`src/rtl/sort_pkg.sv`:
```
// Shared definitions for the sort loader: operand geometry and loader state encoding.
package sort_pkg;
  localparam int OP_W  = 4;
  localparam int OP_N  = 4;
  localparam int IDX_W = $clog2(OP_N);

  typedef enum logic [1:0] {
    LOAD = 2'd0,
    FULL = 2'd1,
    GO   = 2'd2
  } loader_state_t;
endpackage

```
`src/rtl/btn_debounce.sv`:
```
// Push-button conditioning: 2-flop synchroniser, optional debounce, rising-edge press pulse.
// Debounce is built only when SORT_LOADER_DEBOUNCE_EN is defined.
module btn_debounce #(
  parameter int DB_CYCLES = 16
) (
  input  logic clk,
  input  logic rst,
  input  logic btn,
  output logic press
);
  logic [1:0] sync;
  logic [1:0] vld;
  logic       armed;
  logic       level;
  logic       prev;

  // DB_CYCLES below 2 is not a supported configuration.
  if (DB_CYCLES < 2) begin : g_db_cycles_too_small
  end

`ifdef SORT_LOADER_DEBOUNCE_EN
  localparam int CW = $clog2(DB_CYCLES);
  logic [CW-1:0] cnt;
  logic          db_level;

  always_ff @(posedge clk or posedge rst) begin
    if (rst) begin
      cnt      <= '0;
      db_level <= 1'b0;
    end else if (!vld[1] || (sync[1] == db_level)) begin
      cnt <= '0;
    end else if (cnt == CW'(DB_CYCLES - 1)) begin
      db_level <= sync[1];
      cnt      <= '0;
    end else begin
      cnt <= cnt + 1'b1;
    end
  end

  assign level = db_level;
`else
  assign level = sync[1];
`endif

  // vld marks when sync[1] holds a real btn sample rather than reset zeros; a press
  // is only honoured after a genuine low, so a button held through reset is ignored.
  always_ff @(posedge clk or posedge rst) begin
    if (rst) begin
      sync  <= '0;
      vld   <= '0;
      armed <= 1'b0;
      prev  <= 1'b0;
    end else begin
      sync <= {sync[0], btn};
      vld  <= {vld[0], 1'b1};
      prev <= level;
      if (vld[1] && !sync[1]) armed <= 1'b1;
    end
  end

  assign press = armed & level & ~prev;
endmodule

```
`src/rtl/sort_loader.sv`:
```
// Operand loader for the sorter: one button press per operand, a final press launches the sort.
// Optional button debounce is enabled with SORT_LOADER_DEBOUNCE_EN.
module sort_loader
  import sort_pkg::*;
#(
  parameter int DB_CYCLES = 16
) (
  input  logic            clk,
  input  logic            rst,
  input  logic [OP_W-1:0] sw,
  input  logic            btn,
  output logic [OP_W-1:0] x0,
  output logic [OP_W-1:0] x1,
  output logic [OP_W-1:0] x2,
  output logic [OP_W-1:0] x3,
  output logic [1:0]      idx,
  output logic            full,
  output logic            start,
  output logic [1:0]      dbg_state
);
  logic            press;
  loader_state_t   state, state_nxt;
  logic            wr_en;
  logic [OP_W-1:0] x_q [OP_N];

  btn_debounce #(.DB_CYCLES(DB_CYCLES)) u_btn (
    .clk   (clk),
    .rst   (rst),
    .btn   (btn),
    .press (press)
  );

  always_comb begin
    state_nxt = state;
    wr_en     = 1'b0;
    case (state)
      LOAD: begin
        if (press) begin
          wr_en = 1'b1;
          if (idx == IDX_W'(OP_N - 1)) state_nxt = FULL;
        end
      end
      FULL:    if (press) state_nxt = GO;
      GO:      state_nxt = LOAD;  // a press landing here is dropped
      default: state_nxt = LOAD;
    endcase
  end

  // full/start are registered from the next state so they align with the state register.
  always_ff @(posedge clk or posedge rst) begin
    if (rst) begin
      state <= LOAD;
      idx   <= '0;
      full  <= 1'b0;
      start <= 1'b0;
      for (int i = 0; i < OP_N; i++) x_q[i] <= '0;
    end else begin
      state <= state_nxt;
      full  <= (state_nxt == FULL);
      start <= (state_nxt == GO);
      if (wr_en) begin
        x_q[idx] <= sw;
        idx      <= idx + 1'b1;
      end
    end
  end

  assign x0        = x_q[0];
  assign x1        = x_q[1];
  assign x2        = x_q[2];
  assign x3        = x_q[3];
  assign dbg_state = state;
endmodule

```
`config.mk`:
```
export PLATFORM = asap7
export DESIGN_NAME = sort_loader
export DESIGN_NICKNAME = d
export VERILOG_FILES = /design/src/rtl/sort_pkg.sv /design/src/rtl/btn_debounce.sv /design/src/rtl/sort_loader.sv
export SDC_FILE = /design/constraint.sdc
export NUM_CORES = 1
export LEC_CHECK = 0
export ABC_AREA = 1
export BUFFER_PORTS_ARGS = -buffer_cell BUFx2_ASAP7_75t_R
export CORE_ASPECT_RATIO = 1.75
export CORE_MARGIN = 1.2
export CORE_UTILIZATION = 54
export CORNER = BC
export DETAILED_ROUTE_END_ITERATION = 8
export PLACE_DENSITY_LB_ADDON = 0.08
export SETUP_SLACK_MARGIN = 2.0
export SLEW_MARGIN = 0
export SYNTH_ARGS = -nofsm -noshare
export SYNTH_HDL_FRONTEND = slang
export SYNTH_SLANG_ARGS = --single-unit
```
`constraint.sdc`:
```
# times in ps, capacitances in fF
create_clock -name clk -period 180 [get_ports clk]
set_clock_uncertainty 20 [all_clocks]
set_input_delay 27 -clock clk [delete_from_list [all_inputs] [get_ports clk]]
set_output_delay 27 -clock clk [all_outputs]
set_load 1 [all_outputs]
```
`asap7_excerpts/config.mk`:
```
# Some lines of asap7/config.mk
# A value set with ?= is a default, which the design's own settings replace.
export DONT_USE_CELLS          = *x1p*_ASAP7* *xp*_ASAP7*
export DONT_USE_CELLS          += SDF* ICG*
export PLACE_DENSITY ?= 0.60
export MIN_ROUTING_LAYER       ?= M2
export MIN_CLK_ROUTING_LAYER   ?= M4
export MAX_ROUTING_LAYER       ?= M7
```
`asap7_excerpts/tech.lef`:
```
# Some lines of asap7/lef/asap7_tech_1x_201209.lef
LAYER M2
  TYPE ROUTING ;
  DIRECTION HORIZONTAL ;
  WIDTH 0.018 ;
  PITCH 0.045 0.036 ;
END M2
LAYER M3
  TYPE ROUTING ;
  DIRECTION VERTICAL ;
  PITCH 0.036 ;
  WIDTH 0.018 ;
END M3
LAYER M4
  TYPE ROUTING ;
  DIRECTION HORIZONTAL ;
  PITCH 0.048 ;
  WIDTH 0.024 ;
END M4
LAYER M5
  TYPE ROUTING ;
  DIRECTION VERTICAL ;
  PITCH 0.048 ;
  WIDTH 0.024 ;
END M5
LAYER M6
  TYPE ROUTING ;
  DIRECTION HORIZONTAL ;
  PITCH 0.064 ;
  WIDTH 0.032 ;
END M6
LAYER M7
  TYPE ROUTING ;
  DIRECTION VERTICAL ;
  PITCH 0.064 ;
  WIDTH 0.032 ;
  TYPE ROUTING ;
  DIRECTION VERTICAL ;
END M7
# Some lines of asap7/lef/asap7sc7p5t_28_R_1x_220121a.lef
SITE asap7sc7p5t
  CLASS CORE ;
  SIZE 0.054 BY 0.270 ;
END asap7sc7p5t
```
`asap7_excerpts/setRC.tcl`:
```
# Some lines of asap7/setRC.tcl
# Resistance in kohm and capacitance in fF, per um of wire. Final timing uses extracted values instead.
set_layer_rc -layer M2 -resistance 4.62311E-02 -capacitance 1.84542E-01
set_layer_rc -layer M3 -resistance 3.63251E-02 -capacitance 1.53955E-01
set_layer_rc -layer M4 -resistance 2.03083E-02 -capacitance 1.89434E-01
set_layer_rc -layer M5 -resistance 1.93005E-02 -capacitance 1.71593E-01
set_layer_rc -layer M6 -resistance 1.18619E-02 -capacitance 1.76146E-01
set_layer_rc -layer M7 -resistance 1.25311E-02 -capacitance 1.47030E-01
set_wire_rc -signal -resistance 3.23151E-02 -capacitance 1.73323E-01
set_wire_rc -clock -resistance 5.13971E-02 -capacitance 1.44549E-01
```
`asap7_excerpts/cells.lib`:
```
/* Parts of the Liberty data used for synthesis and timing (excerpt, values as in the source).
   Cells: for some kinds of gate, the type with the most total area after synthesis. Some cells of
   the worst setup path after synthesis are included. Delay tables are given for some arcs of that
   path. Of an arc's conditions, only those that set its delay on the path are kept. Units and
   nominal conditions, the same in each file, are given once. Everything else is left out. */
/* asap7/lib/NLDM/asap7sc7p5t_INVBUF_RVT_FF_nldm_220122.lib.gz */
library (asap7sc7p5t_INVBUF_RVT_FF_nldm_211120) {
  delay_model : table_lookup;
  capacitive_load_unit (1,ff);
  leakage_power_unit : "1pW";
  time_unit : "1ps";
  voltage_unit : "1V";
  input_threshold_pct_fall : 50;
  input_threshold_pct_rise : 50;
  nom_temperature : 0;
  nom_voltage : 0.77;
  output_threshold_pct_fall : 50;
  output_threshold_pct_rise : 50;
  slew_lower_threshold_pct_fall : 10;
  slew_lower_threshold_pct_rise : 10;
  slew_upper_threshold_pct_fall : 90;
  slew_upper_threshold_pct_rise : 90;
  operating_conditions (PVT_0P77V_0C) {
    process : 1;
    temperature : 0;
    voltage : 0.77;
  }
  cell (INVx1_ASAP7_75t_R) {
    area : 0.04374;
    leakage_power () {
      value : 32.6162;
    }
    pin (Y) {
      direction : output;
      function : "!A";
    }
    pin (A) {
      direction : input;
      capacitance : 0.683716;
    }
  }
}
/* asap7/lib/NLDM/asap7sc7p5t_OA_RVT_FF_nldm_211120.lib.gz */
library (asap7sc7p5t_OA_RVT_FF_nldm_211120) {
  lu_table_template (delay_template_7x7_x1) {
    variable_1 : input_net_transition;
    variable_2 : total_output_net_capacitance;
  }
  cell (OAI21x1_ASAP7_75t_R) {
    area : 0.11664;
    leakage_power () {
      value : 91.5746;
    }
    pin (Y) {
      direction : output;
      function : "(!A1 * !A2) + (!B)";
      timing () {
        related_pin : "B";
        timing_sense : negative_unate;
        timing_type : combinational;
        when : "(!A1 * A2)";
        cell_rise (delay_template_7x7_x1) {
          index_1 ("5, 10, 20, 40, 80, 160, 320");
          index_2 ("0.72, 1.44, 2.88, 5.76, 11.52, 23.04, 46.08");
          values ( \
            "4.5153, 5.54415, 7.57303, 11.4357, 19.1459, 34.3898, 64.7947", \
            "5.77036, 7.0775, 9.24196, 13.1404, 20.8487, 36.113, 66.6582", \
            "7.50921, 9.28714, 12.1151, 16.6274, 24.3531, 39.5391, 69.91", \
            "9.86958, 12.2873, 16.1448, 22.1334, 31.2917, 46.626, 77.0045", \
            "13.2078, 16.3835, 21.5228, 29.6533, 41.9807, 60.5372, 91.1939", \
            "17.9193, 22.0923, 29.0096, 39.9201, 56.6237, 81.5074, 118.539", \
            "24.5461, 30.0234, 39.1347, 53.7712, 76.0547, 110.118, 159.793" \
          );
        }
      }
    }
    pin (A1) {
      direction : input;
      capacitance : 1.23921;
    }
    pin (A2) {
      direction : input;
      capacitance : 1.07892;
    }
    pin (B) {
      direction : input;
      capacitance : 1.37889;
    }
  }
}
/* asap7/lib/NLDM/asap7sc7p5t_SIMPLE_RVT_FF_nldm_211120.lib.gz */
library (asap7sc7p5t_SIMPLE_RVT_FF_nldm_250407) {
  lu_table_template (delay_template_7x7) {
    variable_1 : input_net_transition;
    variable_2 : total_output_net_capacitance;
  }
  cell (NAND2x1_ASAP7_75t_R) {
    area : 0.08748;
    pin (Y) {
      direction : output;
      function : "(!A) + (!B)";
      timing () {
        related_pin : "B";
        timing_sense : negative_unate;
        timing_type : combinational;
        cell_fall (delay_template_7x7) {
          index_1 ("5, 10, 20, 40, 80, 160, 320");
          index_2 ("0.72, 1.44, 2.88, 5.76, 11.52, 23.04, 46.08");
          values ( \
            "5.07962, 6.60964, 9.56679, 15.401, 26.994, 50.1675, 96.4414", \
            "6.2146, 8.04685, 11.0664, 16.9149, 28.5445, 51.6913, 98.0291", \
            "7.52647, 9.95867, 13.8238, 19.9753, 31.6101, 54.7895, 101.113", \
            "9.01385, 12.2779, 17.3905, 25.3686, 37.7962, 60.9974, 107.375", \
            "10.4924, 14.7092, 21.5665, 32.2384, 48.427, 73.4517, 119.847", \
            "11.2839, 16.9624, 26.0131, 40.2937, 61.8858, 94.5008, 144.766", \
            "10.0819, 17.6799, 29.8127, 48.5209, 77.6413, 121.129, 186.739" \
          );
        }
      }
    }
    pin (A) {
      direction : input;
      capacitance : 1.07898;
    }
    pin (B) {
      direction : input;
      capacitance : 1.08055;
    }
  }
  cell (NAND3x1_ASAP7_75t_R) {
    area : 0.16038;
    cell_leakage_power : 109.163;
    leakage_power () {
      value : 109.163;
    }
    pin (Y) {
      direction : output;
      function : "(!A) + (!B) + (!C)";
    }
    pin (A) {
      direction : input;
      capacitance : 1.42068;
    }
    pin (B) {
      direction : input;
      capacitance : 1.38196;
    }
    pin (C) {
      direction : input;
      capacitance : 1.33341;
    }
  }
  cell (NOR3x1_ASAP7_75t_R) {
    area : 0.16038;
    cell_leakage_power : 48.4867;
    leakage_power () {
      value : 48.4867;
    }
    pin (Y) {
      direction : output;
      function : "(!A * !B * !C)";
    }
    pin (A) {
      direction : input;
      capacitance : 1.43523;
    }
    pin (B) {
      direction : input;
      capacitance : 1.39649;
    }
    pin (C) {
      direction : input;
      capacitance : 1.3572;
    }
  }
}
/* asap7/lib/NLDM/asap7sc7p5t_SEQ_RVT_FF_nldm_220123.lib */
library (asap7sc7p5t_SEQ_RVT_FF_nldm_220123) {
  lu_table_template (delay_template_7x7) {
    variable_1 : input_net_transition;
    variable_2 : total_output_net_capacitance;
  }
  cell (DFFASRHQNx1_ASAP7_75t_R) {
    area : 0.37908;
    leakage_power () {
      value : 190.671;
    }
    pin (QN) {
      direction : output;
      function : "IQN";
      timing () {
        related_pin : "CLK";
        timing_sense : non_unate;
        timing_type : rising_edge;
        cell_rise (delay_template_7x7) {
          index_1 ("5, 10, 20, 40, 80, 160, 320");
          index_2 ("0.72, 1.44, 2.88, 5.76, 11.52, 23.04, 46.08");
          values ( \
            "36.9439, 40.4758, 46.3054, 55.9834, 72.4464, 103.23, 163.707", \
            "38.459, 42.001, 47.8334, 57.5094, 74.0094, 104.727, 165.441", \
            "41.1668, 44.7092, 50.5411, 60.2201, 76.7139, 107.432, 168.159", \
            "45.1073, 48.6359, 54.4694, 64.1477, 80.6348, 111.372, 172.001", \
            "50.24, 53.786, 59.6159, 69.2883, 85.7843, 116.456, 177.253", \
            "56.9003, 60.432, 66.263, 75.9417, 92.3965, 123.158, 183.723", \
            "64.9872, 68.507, 74.3301, 83.9773, 100.474, 131.281, 191.669" \
          );
        }
      }
    }
    pin (CLK) {
      direction : input;
      capacitance : 0.503152;
    }
    pin (D) {
      direction : input;
      capacitance : 0.623429;
    }
    pin (RESETN) {
      direction : input;
      capacitance : 0.802909;
    }
    pin (SETN) {
      direction : input;
      capacitance : 1.16446;
    }
    ff (IQN,IQNN) {
      clear : "!SETN";
      clocked_on : "CLK";
      next_state : "!D";
      preset : "!RESETN";
    }
  }
}
```
# Word-level counts from Yosys, hierarchy flattened
# Index checks and enable logic that the tools add are counted.
[op_classes] n_addsub=1 n_lt_le_gt_ge=2 n_eq_ne=4 n_mux=9 bitwise=4 n_reduce_logical=4
[op_table] cell="bitwise mux 16 bit" n=1
[op_table] cell="demux 4 bit (select 2 bit)" n=1
[op_table] cell="two-way mux 2 bit" n=3
[op_table] cell="equality test 2 x 1 -> 1 bit, second input constant" n=2
[op_table] cell="equality test 2 bit, second input constant" n=2
[op_table] cell="two-way mux 4 bit" n=1
[op_table] cell="one-hot mux 2 bit (2 select lines)" n=1
[op_table] cell=">= comparator 3 bit, second input constant" n=1
[op_table] cell="< comparator 3 x 1 -> 1 bit, second input constant" n=1
[op_table] cell="inverter 2 -> 3 bit" n=1
[op_table] cell="adder 2 x 1 -> 2 bit, second input constant" n=1
[op_table] cell="AND 1 bit" n=2
[op_table] cell="logical AND 1 bit" n=2
[op_table] cell="logical NOT 2 bit" n=1
[op_table] cell="two-way mux 1 bit" n=2
[op_table] cell="logical NOT 1 bit" n=1
[op_table] cell="inverter 1 bit" n=1
[word_totals] regBits=28 out_inout_bits=22 wordCells=36

# Logic depth before layout (Yosys ltp)
[depth] ltp_word=6 mapped_depth=6

# By module
# A second synthesis with hierarchy kept.
[unflattened] hier_cells=127 hier_area_um2=19.610
[by_module_without_submodules] module="sort_loader" instances=1 cells_each=113 area_per_inst_um2=16.752
[by_module_without_submodules] module="btn_debounce" instances=1 cells_each=14 area_per_inst_um2=2.858

# Worst setup path after synthesis
# No wires, ideal clock.
[synth_path] path_type="register to register" startpoint="register u_btn.armed" endpoint="register x_q, in the netlist x3[0]" setup_ps=15.2 arrival_ps=139.6 required_ps=144.8 slack_ps=5.1 path_stages_with_launch=7 path_buffers=0 path_cell_list="DFFASRHQNx1 NOR2x2 NAND2x2 NOR2x2 NAND2x2 NAND2x1 OAI21x1"
[synth_between] elab_chain_cells=4
[synth_rtl] item="start: declaration" line_no="btn_debounce.sv:13" source="logic armed;"
[synth_rtl] item="start signal: assignment" line_no="btn_debounce.sv:51" source="armed <= 1'b0;"
[synth_rtl] item="start signal: assignment" line_no="btn_debounce.sv:57" source="if (vld[1] && !sync[1]) armed <= 1'b1;"
[synth_rtl] item="AND 1 bit (2 in a row)" line_no="btn_debounce.sv:61" source="assign press = armed & level & ~prev;"
[synth_rtl] item="two-way mux 1 bit" line_no="sort_loader.sv:38" source="if (press) begin"
[synth_rtl] item="two-way mux 1 bit" line_no="sort_loader.sv:36" source="case (state)"
[synth_rtl] item="end signal: indexed assignment" line_no="sort_loader.sv:62" source="x_q[idx] <= sw;"
[synth_rtl] item="end: declaration" line_no="sort_loader.sv:24" source="logic [OP_W-1:0] x_q [OP_N];"
# Every way passes these cells.
# A chain may end at the register's enable or synchronous reset.

# Use of the excerpt's cells after synthesis
[synth_cell_usage] cell="DFFASRHQNx1" n=26 total_area_um2=9.856
[synth_cell_usage] cell="OAI21x1" n=18 total_area_um2=2.100
[synth_cell_usage] cell="NAND3x1" n=10 total_area_um2=1.604
[synth_cell_usage] cell="NAND2x1" n=17 total_area_um2=1.487
[synth_cell_usage] cell="INVx1" n=28 total_area_um2=1.225
[synth_cell_usage] cell="NOR3x1" n=3 total_area_um2=0.481
[synth_cell_usage] cell="types not in the excerpt (8)" n=17 total_area_um2=1.881
[synth_cell_usage] cell="total" n=119 total_area_um2=18.633

# Slew, load and delay along the worst setup path after synthesis
# No wires, ideal clock.
[synth_path_start] path_type="register to register" launch_clock_arrival_ps=0.0
[synth_arcs] cell="DFFASRHQNx1" arc="CLK->QN" edge_in_out="rise->rise" input_slew_ps=0.0 fanout=3 load_fF=4.91 cell_delay_ps=51.6 out_arrival_ps=51.6
[synth_arcs] cell="NOR2x2" arc="B->Y" edge_in_out="rise->fall" input_slew_ps=39.0 fanout=1 load_fF=2.22 cell_delay_ps=13.0 out_arrival_ps=64.5
[synth_arcs] cell="NAND2x2" arc="B->Y" edge_in_out="fall->rise" input_slew_ps=15.7 fanout=4 load_fF=6.20 cell_delay_ps=16.6 out_arrival_ps=81.1
[synth_arcs] cell="NOR2x2" arc="B->Y" edge_in_out="rise->fall" input_slew_ps=26.9 fanout=3 load_fF=5.44 cell_delay_ps=16.8 out_arrival_ps=97.9
[synth_arcs] cell="NAND2x2" arc="B->Y" edge_in_out="fall->rise" input_slew_ps=21.4 fanout=9 load_fF=10.00 cell_delay_ps=23.6 out_arrival_ps=121.5
[synth_arcs] cell="NAND2x1" arc="B->Y" edge_in_out="rise->fall" input_slew_ps=36.7 fanout=1 load_fF=1.38 cell_delay_ps=11.6 out_arrival_ps=133.1
[synth_arcs] cell="OAI21x1" arc="B->Y" edge_in_out="fall->rise" input_slew_ps=15.4 fanout=1 load_fF=0.62 cell_delay_ps=6.5 out_arrival_ps=139.6
[synth_capture] arrival_ps=139.6 required_ps=144.8 slack_ps=5.1

==> qor.log <==
qor: outcome.status finished, final reports clean
qor: yosys.yosys-top-cells-area DFFASRHQNx1_ASAP7_75t_R 53%, OAI21x1_ASAP7_75t_R 11%, NAND3x1_ASAP7_75t_R 8.6%
qor: yosys.synth_async_sr_flop_share 100%
qor: sta.layout_setup_ws 2.76 ps
qor: finish.flow.area_growth_from_synthesis 47.5%
qor: sta.normalized_max_slew_margin 81.3%
qor: clock_network.insertion_delay 38 ps
qor: placement.place.gp.congestion 0.471
qor: drt.detailedRoute.firstPassIterationCount 2
qor: global_route.grt_max_degree 27
qor: critical_path.cp.arrival 130 ps
qor: floorplan.die_w 6.84 um
qor: sta.final-hold-violation-count 0
qor: sta.finalMaxSlewViolations 0
qor: floorplan.core 33.1 sq um
qor: critical_path.cpMaxStageDelayCell DFFASRHQNx1_ASAP7_75t_R
qor: finish.layout-drive-gt1-share 41.6%
qor: drt.iteration_0_drc_markers 7
qor: clock_network.clkTransAtPathRegs 35 ps
qor: global_route.grt-ovfl-total 0
qor: clock_network.cts_inserted_buffers 3
qor: critical_path.worstPathCellList BUFx3, INVx2, BUFx2
qor: yosys.synth_cell_type_count 14
qor: drt.post-route-drc-count 0
qor: clock_network.clk_path_buf_depth 2
qor: pwr.total_power_consumption 1.07 mW
qor: yosys.ys_top_cells_by_count 28 x INVx1_ASAP7_75t_R, 26 x DFFASRHQNx1_ASAP7_75t_R, 18 x OAI21x1_ASAP7_75t_R, 17 x NAND2x1_ASAP7_75t_R, 10 x NAND3x1_ASAP7_75t_R
qor: drt.routed_wire_length_per_instance 1.34 um
qor: sta.final.period_utilization 98.5%
qor: critical_path.max_stage_delay 55 ps
qor: pwr.seq_power_share 34.5%
qor: finish.post_route_core_utilization 83.1%
qor: critical_path.critical_path_required 133 ps
qor: pwr.intPower 0.624 mW
qor: yosys.syn_area 18.6 sq um
qor: drt.dr_total_vias 1339
qor: clock_network.numClockSinks 26
qor: drt.ant_nets 0
qor: drt.via_per_inst 4.96
qor: yosys.postSynthAreaPerCell 0.157 sq um
qor: critical_path.critPathMaxFanout 2
qor: pwr.power_density 38800 nW/um^2
qor: finish.antenna-diode-count 0
qor: pwr.combinationalPowerShare 56.6%
qor: drt.detail_route.wirelength 361 um
qor: clock_network.tritoncts built
qor: yosys.syn_inst 119
qor: floorplan.fp-row-count 28
qor: clock_network.cts_root_buf BUFx2_ASAP7_75t_R
qor: global_route.gr-usage-all-layers 6.39%
qor: yosys.synth_top_cell_area_share 52.9%
qor: yosys.synth_seq_area_share 52.9%
qor: yosys.yosysWarningCount 1
qor: global_route.grt_pass1_wl 585 um
qor: pwr.clock_power_share 8.9%
qor: sta.finalSetupViolCount 0
qor: sta.finalCriticalPeriod 177 ps
qor: finish.design.final.nets 222
qor: placement.hpwl 262 um
qor: sta.fmax 5640 MHz
qor: critical_path.timing_worst_setup_path_type register to output port
qor: clock_network.cts_max_level 1
qor: pwr.p_leak 13.2 nW
qor: floorplan.floorplan.die.height 10.2 um
qor: floorplan.ios 29
qor: yosys.post-synth-top-area-cell DFFASRHQNx1_ASAP7_75t_R
qor: pwr.vdd_ir_drop_max 14700 uV
qor: yosys.yosys_most_used_dff DFFASRHQNx1_ASAP7_75t_R
qor: run.drv_cap 0
qor: critical_path.worstSetupEndpointType output port
qor: floorplan.start_util 56.3%
qor: global_route.number_of_global_route_vias_before_repair 1349
qor: pwr.switching_share 41.5%
qor: placement.detailedPlace.worstSlack 2.38 ps
qor: yosys.synth_seq_cells 26
qor: floorplan.die-area 69.6 sq um
qor: critical_path.critPathLaunchType register
qor: pwr.power.net_switching 0.443 mW
qor: placement.number_of_buffer_cells_added_on_primary_ports 28
qor: sta.setup_repair_after_global_routing_missed_its_margin true
qor: critical_path.reg2reg_slack 6 ps
qor: yosys.yosysMostFrequentCell INVx1_ASAP7_75t_R
qor: min_path.hp-class input pin to register
qor: sta.worst_pin_slew 59.8 ps
-- metal layers --
| layer | global-route usage [%] | vias to the layer above | wire [um] |
|---|---|---|---|
| M2 | 10.7 | 739 | 109 |
| M4 | 2.21 | 17 | 28 |
| M3 | 15.7 | 71 | 209 |
| M1 | - | 512 | - |
| M7 | 0 | - | 0 |
| M6 | 0 | 0 | 0 |
| M5 | 2.07 | 0 | 13 |
-- through the flow --
stage	hold slack [ps]	setup TNS, ps	cell area (sq um)	std cells
2_1_floorplan	-2.97	0	19.8	145
3_3_place_gp	8.08	0	24.0	235
3_5_place_dp	8.15	0	24.0	235
4_1_cts	7.49	0	26.5	263
5_1_grt	7.35	-2.34	27.5	270
6_report	7.17	0	27.5	270
-- cells in the final DEF (no fill, tap or decap) --
cell                     instances
TIEHIx1_ASAP7_75t_R             27
BUFx2_ASAP7_75t_R               45
INVx1_ASAP7_75t_R               25
NAND2x1_ASAP7_75t_R             17
NOR3x1_ASAP7_75t_R               1
NOR3x2_ASAP7_75t_R               2
OAI21x1_ASAP7_75t_R             18
BUFx3_ASAP7_75t_R               24
NAND2x2_ASAP7_75t_R              4
INVx3_ASAP7_75t_R                3
NOR2x2_ASAP7_75t_R               2
BUFx6f_ASAP7_75t_R               2
NAND3x2_ASAP7_75t_R              2
NOR2x1_ASAP7_75t_R               3
INVx2_ASAP7_75t_R                3
NAND3x1_ASAP7_75t_R              8
DFFASRHQNx1_ASAP7_75t_R         26
XOR2x2_ASAP7_75t_R               2
-- kinds of logic (layout without fill, tap and decap cells) --
group	Yosys count	after routing	share of synthesized area [%]
AOI/OAI and AO/OA	18	18	11.3
xor gates and xnor gates	2	2	1.72
buffers and inverters	33	102	8.61
DFF	26	26	52.9
other	1	27	0.235
and+or+nand+nor	39	39	25.3
-- worst max-delay path, delay by kind of cell (launching register included) --
family	cells	cell delay, ps
DFF	1	55
buffers and inverters	3	37
-- power groups by stage --
stage | logic (mW) | registers (mW) | clock network (mW)
after floorplan | 0.356 | 0.375 | 0
after global placement | 0.485 | 0.382 | 0
after detailed placement | 0.495 | 0.384 | 0
after CTS | 0.548 | 0.366 | 0.0941
after global routing | 0.636 | 0.372 | 0.100
final | 0.604 | 0.368 | 0.0952
-- final timing paths --
check	startpoint	to	depth (start not counted)
worst min-delay path	sw[3]	x3[3]$_DFFE_PP0P_	5
worst max-delay path	start$_DFF_PP0_	dbg_state[1]	3
min in group asynchronous	rst	u_btn.armed$_DFFE_PP0P_	5
max in group asynchronous	rst	x0[1]$_DFFE_PP0P_	5
worst min register to register	u_btn.sync[0]$_DFF_PP0_	u_btn.sync[1]$_DFF_PP0_	1
worst max register to register	u_btn.armed$_DFFE_PP0P_	x2[1]$_DFFE_PP0P_	6
-- sequential cells by signal, summed over array words and instances (netlist names) --
signal       cells
x0               4
x1               4
x2               4
x3               4
idx              2
u_btn.sync       2
u_btn.vld        2
full             1
start            1
u_btn.armed      1
u_btn.prev       1
-- what timing repair did --
| action | in CTS | in global routing |
|---|---|---|
| hold buffers | 16 | 0 |
| setup buffers | 8 | 7 |
| pin swaps | 4 | 1 |
| resized for setup | 6 | 6 |
| hold endpoints to repair | 43 | 0 |
| endpoints found under the setup margin | 18 | 13 |
-- final cells by class --
| type | instances | area [sq um] |
|---|---|---|
| Multi-Input combinational cell | 59 | 7.65 |
| Clock buffer | 3 | 0.219 |
| Tie cell | 27 | 1.18 |
| Timing Repair Buffer | 68 | 5.45 |
| Clock inverter | 1 | 0.0729 |
| Inverter | 30 | 1.41 |
| Sequential cell | 26 | 9.86 |
| Tap cell | 56 | 1.63 |
| Fill cell | 150 | 5.58 |
No activity file was read; power rests on OpenSTA's default activity.
